--- config.mk ---
export PLATFORM = asap7
export DESIGN_NAME = id_stage_p
export DESIGN_NICKNAME = d
export VERILOG_FILES = /design/src/rtl/id_pkg.sv /design/src/rtl/id_regfile.sv /design/src/rtl/id_stage_p.sv
export SDC_FILE = /design/constraint.sdc
export NUM_CORES = 2
export LEC_CHECK = 0
export CORE_MARGIN = 2.5
export CORE_UTILIZATION = 59
export CORNER = TC
export CTS_CLUSTER_SIZE = 24
export DETAILED_ROUTE_END_ITERATION = 10
export DONT_BUFFER_PORTS = 1
export GPL_TIMING_DRIVEN = 0
export HOLD_SLACK_MARGIN = 3.0
export PLACE_DENSITY = 0.77
export SLEW_MARGIN = 20
export SYNTH_ARGS = -nofsm -noshare
export SYNTH_HDL_FRONTEND = slang
export SYNTH_HIERARCHICAL = 1
export SYNTH_MINIMUM_KEEP_SIZE = 0
export SYNTH_SLANG_ARGS = --single-unit
--- constraint.sdc ---
# times in ps, capacitances in fF
create_clock -name clk -period 960 [get_ports clk]
set_input_delay 144 -clock clk [delete_from_list [all_inputs] [get_ports clk]]
set_output_delay 144 -clock clk [all_outputs]
set_load 10 [all_outputs]
--- src/rtl/id_pkg.sv ---
// Shared decode definitions for the ID stage: opcodes, control bundles and hazard FSM states.
package id_pkg;

   localparam logic [5:0] OP_RTYPE = 6'h00;
   localparam logic [5:0] OP_J     = 6'h02;
   localparam logic [5:0] OP_BEQ   = 6'h04;
   localparam logic [5:0] OP_BNE   = 6'h05;
   localparam logic [5:0] OP_ADDI  = 6'h08;
   localparam logic [5:0] OP_LW    = 6'h23;
   localparam logic [5:0] OP_SW    = 6'h2B;

   typedef struct packed {
      logic       reg_dst;
      logic [1:0] alu_op;
      logic       alu_src;
   } ex_ctrl_t;

   typedef struct packed {
      logic branch;
      logic mem_read;
      logic mem_write;
   } m_ctrl_t;

   typedef struct packed {
      logic reg_write;
      logic mem_to_reg;
   } wb_ctrl_t;

   typedef enum logic {RUN, STALL} hz_state_t;

endpackage

--- src/rtl/id_regfile.sv ---
// 32-entry register file with hard-wired zero register.
// Optional ID_FORWARD_EN: a same-cycle WB write is bypassed to the read ports (write-first).
module id_regfile #(
   parameter int XLEN = 32
) (
   input  logic            clk,
   input  logic            rst_n,
   input  logic            we,
   input  logic [4:0]      waddr,
   input  logic [XLEN-1:0] wdata,
   input  logic [4:0]      raddr1,
   input  logic [4:0]      raddr2,
   output logic [XLEN-1:0] rdata1,
   output logic [XLEN-1:0] rdata2
);

   logic [XLEN-1:0] r_mem [32];

   always_ff @(posedge clk or negedge rst_n) begin
      if (!rst_n) begin
         for (int i = 0; i < 32; i++) r_mem[i] <= '0;
      end else if (we && (waddr != 5'd0)) begin
         r_mem[waddr] <= wdata;
      end
   end

   always_comb begin
      rdata1 = (raddr1 == 5'd0) ? '0 : r_mem[raddr1];
      rdata2 = (raddr2 == 5'd0) ? '0 : r_mem[raddr2];
`ifdef ID_FORWARD_EN
      if (we && (waddr != 5'd0) && (waddr == raddr1)) rdata1 = wdata;
      if (we && (waddr != 5'd0) && (waddr == raddr2)) rdata2 = wdata;
`endif
   end

endmodule

--- src/rtl/id_stage_p.sv ---
// MIPS ID stage: decode, register read, branch resolution, load-use hazard FSM, ID/EX register.
// ID_FORWARD_EN selects WB->ID bypass instead of a 1-cycle stall on a same-cycle WB write.
module id_stage_p
   import id_pkg::*;
#(
   parameter int XLEN     = 32,
   parameter int LOAD_LAT = 1
) (
   input  logic            clk,
   input  logic            rst_n,
   input  logic [XLEN-1:0] pc,
   input  logic [31:0]     inst_in,
   input  logic            inst_valid,
   input  logic            flush,
   input  logic            wb_reg_write,
   input  logic [4:0]      wb_write_register,
   input  logic [XLEN-1:0] wb_write_data,
   input  logic            ex_mem_read,
   input  logic [4:0]      ex_rt,
   output logic            hold_pc,
   output logic            hold_if,
   output logic            branch_taken,
   output logic [XLEN-1:0] pc_target,
   output logic            exception,
   output logic [3:0]      ex,
   output logic [2:0]      m,
   output logic [1:0]      wb,
   output logic [4:0]      rs,
   output logic [4:0]      rt,
   output logic [4:0]      rd,
   output logic [XLEN-1:0] imm,
   output logic [XLEN-1:0] data_1,
   output logic [XLEN-1:0] data_2,
   output logic            id_valid
);

   localparam logic [1:0] LAT_M1 = 2'(LOAD_LAT - 1);

   logic [5:0]      w_opcode;
   logic [4:0]      w_rs, w_rt, w_rd;
   logic [XLEN-1:0] w_imm, w_rd1, w_rd2;
   ex_ctrl_t        w_ex;
   m_ctrl_t         w_m;
   wb_ctrl_t        w_wb;
   logic            w_undef, w_is_beq, w_is_bne, w_is_j, w_uses_rt;
   logic            w_hz, w_hz_wb, w_fsm_stall, w_stall, w_kill, w_eq;
   hz_state_t       r_state, w_state_nxt;
   logic [1:0]      r_cnt, w_cnt_nxt;

   ex_ctrl_t        r_ex;
   m_ctrl_t         r_m;
   wb_ctrl_t        r_wb;
   logic [4:0]      r_rs, r_rt, r_rd;
   logic [XLEN-1:0] r_imm, r_data_1, r_data_2;
   logic            r_id_valid;

   assign w_opcode = inst_in[31:26];
   assign w_rs     = inst_in[25:21];
   assign w_rt     = inst_in[20:16];
   assign w_rd     = inst_in[15:11];
   assign w_imm    = {{(XLEN-16){inst_in[15]}}, inst_in[15:0]};

   id_regfile #(.XLEN(XLEN)) u_regfile (
      .clk    (clk),
      .rst_n  (rst_n),
      .we     (wb_reg_write),
      .waddr  (wb_write_register),
      .wdata  (wb_write_data),
      .raddr1 (w_rs),
      .raddr2 (w_rt),
      .rdata1 (w_rd1),
      .rdata2 (w_rd2)
   );

   always_comb begin
      w_ex      = '0;
      w_m       = '0;
      w_wb      = '0;
      w_undef   = 1'b0;
      w_is_beq  = 1'b0;
      w_is_bne  = 1'b0;
      w_is_j    = 1'b0;
      w_uses_rt = 1'b0;
      case (w_opcode)
         OP_RTYPE: begin
            w_ex = '{reg_dst: 1'b1, alu_op: 2'b10, alu_src: 1'b0};
            w_wb = '{reg_write: 1'b1, mem_to_reg: 1'b0};
            w_uses_rt = 1'b1;
         end
         OP_LW: begin
            w_ex = '{reg_dst: 1'b0, alu_op: 2'b00, alu_src: 1'b1};
            w_m  = '{branch: 1'b0, mem_read: 1'b1, mem_write: 1'b0};
            w_wb = '{reg_write: 1'b1, mem_to_reg: 1'b1};
         end
         OP_SW: begin
            w_ex = '{reg_dst: 1'b0, alu_op: 2'b00, alu_src: 1'b1};
            w_m  = '{branch: 1'b0, mem_read: 1'b0, mem_write: 1'b1};
            w_uses_rt = 1'b1;
         end
         OP_BEQ, OP_BNE: begin
            w_ex = '{reg_dst: 1'b0, alu_op: 2'b01, alu_src: 1'b0};
            w_m  = '{branch: 1'b1, mem_read: 1'b0, mem_write: 1'b0};
            w_is_beq  = (w_opcode == OP_BEQ);
            w_is_bne  = (w_opcode == OP_BNE);
            w_uses_rt = 1'b1;
         end
         OP_ADDI: begin
            w_ex = '{reg_dst: 1'b0, alu_op: 2'b00, alu_src: 1'b1};
            w_wb = '{reg_write: 1'b1, mem_to_reg: 1'b0};
         end
         OP_J:    w_is_j  = 1'b1;
         default: w_undef = 1'b1;
      endcase
   end

   assign exception = inst_valid & w_undef;

   // Load-use hazard: only rt-reading opcodes compare against rt
   assign w_hz = ex_mem_read && (ex_rt != 5'd0) &&
                 ((ex_rt == w_rs) || ((ex_rt == w_rt) && w_uses_rt));

`ifdef ID_FORWARD_EN
   assign w_hz_wb = 1'b0;
`else
   assign w_hz_wb = wb_reg_write && (wb_write_register != 5'd0) &&
                    ((wb_write_register == w_rs) || (wb_write_register == w_rt));
`endif

   always_comb begin
      w_state_nxt = r_state;
      w_cnt_nxt   = r_cnt;
      w_fsm_stall = 1'b0;
      case (r_state)
         RUN: begin
            if (w_hz && inst_valid) begin
               w_fsm_stall = 1'b1;
               if (LOAD_LAT > 1) begin
                  w_state_nxt = STALL;
                  w_cnt_nxt   = LAT_M1;
               end
            end
         end
         STALL: begin
            w_fsm_stall = 1'b1;
            if (r_cnt == 2'd1) begin
               w_state_nxt = RUN;
               w_cnt_nxt   = 2'd0;
            end else begin
               w_cnt_nxt   = r_cnt - 2'd1;
            end
         end
         default: begin
            w_state_nxt = RUN;
            w_cnt_nxt   = 2'd0;
         end
      endcase
      if (flush) begin
         w_state_nxt = RUN;
         w_cnt_nxt   = 2'd0;
         w_fsm_stall = 1'b0;
      end
   end

   always_ff @(posedge clk or negedge rst_n) begin
      if (!rst_n) begin
         r_state <= RUN;
         r_cnt   <= 2'd0;
      end else begin
         r_state <= w_state_nxt;
         r_cnt   <= w_cnt_nxt;
      end
   end

   assign w_stall = (w_fsm_stall | (w_hz_wb & inst_valid)) & ~flush;
   assign hold_pc = w_stall;
   assign hold_if = w_stall;

   assign w_eq         = (w_rd1 == w_rd2);
   assign pc_target    = w_is_j ? {pc[XLEN-1:28], inst_in[25:0], 2'b00} : pc + (w_imm << 2);
   assign branch_taken = inst_valid & ~w_stall & ~flush &
                         ((w_is_beq & w_eq) | (w_is_bne & ~w_eq) | w_is_j);

   // ID/EX boundary: bubbles zero control only, operand fields keep their last values
   assign w_kill = w_stall | flush | ~inst_valid;

   always_ff @(posedge clk or negedge rst_n) begin
      if (!rst_n) begin
         r_ex       <= '0;
         r_m        <= '0;
         r_wb       <= '0;
         r_id_valid <= 1'b0;
         r_rs       <= '0;
         r_rt       <= '0;
         r_rd       <= '0;
         r_imm      <= '0;
         r_data_1   <= '0;
         r_data_2   <= '0;
      end else if (w_kill) begin
         r_ex       <= '0;
         r_m        <= '0;
         r_wb       <= '0;
         r_id_valid <= 1'b0;
      end else begin
         r_ex       <= w_undef ? '0 : w_ex;
         r_m        <= w_undef ? '0 : w_m;
         r_wb       <= w_undef ? '0 : w_wb;
         r_id_valid <= 1'b1;
         r_rs       <= w_rs;
         r_rt       <= w_rt;
         r_rd       <= w_rd;
         r_imm      <= w_imm;
         r_data_1   <= w_rd1;
         r_data_2   <= w_rd2;
      end
   end

   assign ex       = r_ex;
   assign m        = r_m;
   assign wb       = r_wb;
   assign rs       = r_rs;
   assign rt       = r_rt;
   assign rd       = r_rd;
   assign imm      = r_imm;
   assign data_1   = r_data_1;
   assign data_2   = r_data_2;
   assign id_valid = r_id_valid;

endmodule
* After elaboration in Yosys (flattened, before gate mapping) *
Index checks and enable logic that the tools add are counted.

word-level totals
  register bits after elaboration = 1132
  latch bits = 0
  bits in writable memories = 0
  memory bits (read-only) = 0
  input port bits = 112
  output and inout port bits = 157
  memories = 0

cells by class
  $add $sub $neg = 2
  $mul = 0
  div/mod/pow operators = 0
  order comparisons = 4
  equality and inequality tests = 12
  shift operators = 0
  mux-type cells = 36
  bitwise logic cells = 21
  reductions and logical operators = 20

operators by type and width
  cell                number
  $bwmux 1024         1
  $bmux 32 s5         2
  $mux 32             8
  $demux 32 s5        1
  $add 32x32->32      1
  $eq 32x32->1        1
  $eq 5x5->1          4
  $ge 6x6->1 const B  3
  $not 5->6           3
  $eq 6x3->1 const B  2
  $eq 6x6->1 const B  2
  $pmux 4 s3          1
  $mux 1              11
  $logic_not 5->1     2
  $mux 2              5
  $reduce_bool 5->1   2
  $pmux 3 s3          1
  $and 1x1->1         8
  $mux 4              2
  $logic_and 1x1->1   7
  $reduce_or 7->1     1
  $eq 6x2->1 const B  1
  $eq 6x4->1 const B  1
  $logic_not 6->1     1
  13 further kinds    24

* Logic depth before layout (Yosys ltp) *
  word-level depth = 16
  mapped depth = 17
  mapped depth without buffers = 13

* By module *
Netlist, hierarchy kept.

by module, submodules not included
  module      instances  cells an instance  area an instance (um^2)  seq. area each (um^2)
  id_regfile  1          7011               925.976                  376.047
  id_stage_p  1          895                114.818                  37.908

* Worst setup path after synthesis *
No wires, ideal clock.

  path type = input -> output
  from = in inst_in[16]
  to = out branch_taken
  data arrival time = 621.2 ps
  required time = 816.0 ps
  path slack = 194.8 ps
  cell stages on the path = 17
  buffers on the path = 4
  path through = BUFx6f BUFx6f BUFx4f BUFx3 NAND2x1 OA211x2 AOI211x1 AOI221x1 AO31x2 XOR2x2 OR4x1 OR5x1 OR4x1 OR4x1 XNOR2x1 AND2x2 OA21x2

on the way
  elaborated cells between the ends (all ways) = 30
  those cells by class = eq/ne: 3; mux: 7; bitwise: 13; reduce/logical: 7

RTL lines
  item                                        line               text
  from (decl)                                 id_stage_p.sv:12   input logic [31:0] inst_in,
  $not 5->6 (not written as such)             id_regfile.sv:29   rdata2 = (raddr2 == 5'd0) ? '0 : r_mem[raddr2];
  $bmux 32 s5                                 id_regfile.sv:29
  $mux 32 (not written as such) (2 in a row)  id_regfile.sv:29
  $mux 32 (*)                                 id_regfile.sv:29
  net w_rd2[28]                               id_stage_p.sv:41   logic [XLEN-1:0] w_imm, w_rd1, w_rd2;
  $eq 32x32->1 (*)                            id_stage_p.sv:178  assign w_eq = (w_rd1 == w_rd2);
  $not 1->1                                   id_stage_p.sv:181  ((w_is_beq & w_eq) | (w_is_bne & ~w_eq) | w_is_j);
  $and 1x1->1                                 id_stage_p.sv:181
  $or 1x1->1 (*) (2 in a row)                 id_stage_p.sv:181
  $and 1x1->1 (*)                             id_stage_p.sv:180  assign branch_taken = inst_valid & ~w_stall & ~flush &
  to (decl)                                   id_stage_p.sv:22   output logic branch_taken,

The timed path passes the listed nets; every way through them passes the cells marked *. The select of a mux whose other input is x is not followed.

* Worst setup path in the final report *
  from = in inst_in[17]
  to = out branch_taken

Same word-level chain as after synthesis.

==> key figures <==
Setup path
  • WP data arrival: between 800 and 900 ps
  • CP endpoint kind: output pin
  • FF-to-FF setup slack: 634 ps
  • Critical path class: input port to output pin
  • Worst reg-to-reg path cell count: 8
  • Top fanout value on the critical path: 10
  • Critical path startpoint category: input port
  • Worst EP required: approximately 800 ps

Logic synthesis
  • Adder-cell share of the synthesized area: 0.122%
  • Largest family of logic cells by synthesized area: compound AO/OA/AOI/OAI gates
  • Seq/Total Area, Yosys: roughly 40%
  • Register bit count reported by yosys: 1,092
  • XOR/XNOR Fraction of Synth Area: 1.69%
  • Mapped Cells: 7,906
  • Count of different cell masters after synthesis: between 50 and 60
  • Cell area after synthesis: 0.00104 mm²
  • Top cells by count, synth: 1,358 x AO21x1, 1,092 x DFFASRHQNx1, 1,015 x NOR2x1, 782 x NAND2x1, 736 x OA211x2
  • Synth Area per Inst: between 0.1 and 0.15 µm²
  • Simple-gate area share of the yosys netlist: 21.5%
  • Post-synth top area share: roughly two fifths
  • Async SR Flop Fraction: 100%
  • Compound-Gate Fraction of Synth Area: 28.0%
  • Synth Flop Type: DFFASRHQNx1
  • Most frequent cell after synthesis: AO21x1
  • Most area-consuming cells after synthesis: DFFASRHQNx1 40%, AO21x1 11%, NOR2x1 8.5%, OA211x2 8.2%, NAND2x1 6.6%
  • Largest area contributor in the netlist: DFFASRHQNx1
  • Yosys warning count: 33

Clocking
  • Total CTS buffers: 60
  • Clk buf depth: 3
  • Clock root buffer: BUFx8
  • Post-CTS Hold Fix Bufs: 1
  • H-Tree Depth: 2
  • CTS tree: done
  • CTS clk-pin slew, worst paths: 18 ps
  • CTS Sinks: 1,092
  • Post-CTS Setup Repair Bufs: 0
  • Worst-Skew Late Latency: about 130 ps
  • Cts repair resizes: 0

Drt
  • Routed vias/inst: about 9.5
  • DRC violations left: 0
  • Vias: between 90,000 and 100k
  • Total iterations of the first detailed-routing run: 6
  • WL/cell: 4.35 µm
  • Initial drt markers: 3,311
  • Post-Route WL: just over 40,000 µm
  • Post-route ant nets: 0

Cells and area
  • Layout cell share with drive strength beyond 1: 26.2%
  • Design area: 0.00113 mm²
  • Inserted Diodes: 0
  • Final core utilization: between 60% and 70%
  • Final net count: just over 9,000
  • Filler cells: 9,288
  • Area Growth Syn to Fin: 8.78%

STA
  • Worst Skew: 16.5 ps
  • Setup TNS: 0 ps
  • Fin crit share: 99.6%
  • Unrepaired setup endpoints after global routing: false
  • Final worst path period need: 956 ps
  • Slew Viols, Final: 0
  • Final WS setup: about 4.2 ps
  • Hold Fails Final Rpt: 0
  • Worst slew margin: 6.68%
  • Setup-failing EPs final: 0
  • Final Hold Slack: 12.8 ps
  • Worst slew pin tran: 299 ps
  • Max Clk Rate: around 1000 MHz

Global routing
  • Number of global-route vias before repair: 73,700
  • First-pass GRT wire length: 54,400 µm
  • GRT Residual Overflow: 0
  • Largest net degree at the start of global routing: 167
  • Gr usage total: 21.3%

Placed design
  • IO Port Bufs: 0
  • Dpl ws: ~42 ps
  • Gpl congestion: between 0.7 and 0.8
  • Post-detail-place hpwl: 31,300 µm
  • Placed cell areas: ~0.0011 mm²

Floorplanning
  • Std cell rows: about 150
  • IO Pins: 269
  • Die width: approximately 47 µm
  • Initial Util: 59.7%
  • Die height: 47 µm
  • Die ar.: 0.00221 mm²
  • CORE AREA: 0.00174 mm²

Pwr
  • Sequential power share: 42.3%
  • Net switching power: 1.74 mW
  • Pwr/cell area: 4140 mW/mm²
  • Max VDD drop: ~2.1 mV
  • Clock power frac: 22.1%
  • Int Power: 2.95 mW
  • Leak Pwr: 733 nW
  • Switch share: 37.1%
  • Gate power share: between 30% and 40%

Worst hold path
  • Hold Path Stages: 1
  • Worst hold path class: input port to flop

Flow run
  • Max-Cap Viols: 0

Status
  • Status: finished clean
## layout by cell type, fill, tap and decap left out, types with 55 or more instances in the layout
cell | netlist | routed
BUFx3 | 137 | 137
NAND2x1 | 782 | 782
OR3x1 | 178 | 178
OR4x1 | 61 | 61
OAI21x1 | 71 | 71
DFFASRHQNx1 | 1092 | 1092
AND3x1 | 140 | 140
OA211x2 | 736 | 736
BUFx2 | 621 | 626
INVx1 | 686 | 686
BUFx16f | 0 | 55
AO21x1 | 1358 | 1358
OA21x2 | 196 | 196
NOR2x1 | 1015 | 1015
TIEHIx1 | 2 | 1092
AND2x2 | 264 | 264
## metrics by stage
| stage | instances | total power, mW |
|---|---|---|
| after floorplan | 8996 | 3.32 |
| after detailed placement | 9390 | 3.61 |
| after global placement | 9382 | 3.57 |
| after CTS | 9502 | 4.61 |
| after global routing | 9509 | 4.75 |
| final | 9509 | 4.69 |
## per-layer routing
layer / vias to the layer above / global-route usage [%] / routed length [µm]
M7: - / 0.200 / 68
M6: 18 / 0.188 / 369
M3: 12500 / 38.5 / 17500
M5: 318 / 10.7 / 3570
M2: 47800 / 41.0 / 9510
M1: 28000 / - / -
M4: 2074 / 15.8 / 10300
## flip-flops by register name (all words and copies together), names as in the netlist, 2 cells and up
| register | flops |
|---|---|
| rt | 5 |
| imm | 11 |
| r_cnt | 2 |
| rs | 5 |
| data_2 | 32 |
| ex | 3 |
| u_regfile/r_mem | 992 |
| m | 2 |
| data_1 | 32 |
| rd | 5 |
## cell families (layout without fill, tap and decap cells)
family / Yosys count / count (layout)
compound gates: 2686 / 2686
xor+xnor: 109 / 109
fa+ha+maj: 9 / 9
buf+inv: 1480 / 1607
flops: 1092 / 1092
other cells: 2 / 1092
simple gates: 2528 / 2528
## path summary, 6_finish.rpt
kind,start,to
max,inst_in[17],branch_taken
min,inst_in[29],m[0]
max reg2reg,u_regfile/r_mem[835],data_2[3]
min reg2reg,u_regfile/r_mem[862],u_regfile/r_mem[862]
max in group asynchronous,rst_n,u_regfile/r_mem[793]
min in group asynchronous,rst_n,u_regfile/r_mem[233]
## cell type report
| type | count | area [µm²] | share of cell area [%] |
|---|---|---|---|
| Multi-Input combinational cell | 5332 | 534 | 47.2 |
| Sequential cell | 1092 | 414 | 36.6 |
| Buffer | 792 | 62.3 | 5.51 |
| Tie cell | 1092 | 47.8 | 4.22 |
| Inverter | 688 | 30.1 | 2.66 |
| Clock buffer | 85 | 22.8 | 2.02 |
| Tap cell | 386 | 11.3 | 0.994 |
| Timing Repair Buffer | 16 | 6.63 | 0.586 |
| Clock inverter | 26 | 3.02 | 0.267 |
## worst max-delay path: stages
cell and delay (ps):
INVx1 40, BUFx2 55, BUFx2 63, NAND2x1 68, OA221x2 60, AOI22x1 15, AO21x1 48, XOR2x2 36
OR4x1 36, OR5x1 42, OR4x1 39, OR4x1 48, XNOR2x1 25, AND2x2 21, OA21x2 41
## power by group through the flow
stage,Clock [mW],Sequential (mW),Combinational (mW)
2_1_floorplan,0,1.95,1.37
3_3_place_gp,0,2.01,1.56
3_5_place_dp,0,2.00,1.61
4_1_cts,1.02,1.97,1.62
5_1_grt,1.06,1.99,1.70
6_report,1.04,1.98,1.67
(Power assumes the default switching activity.)
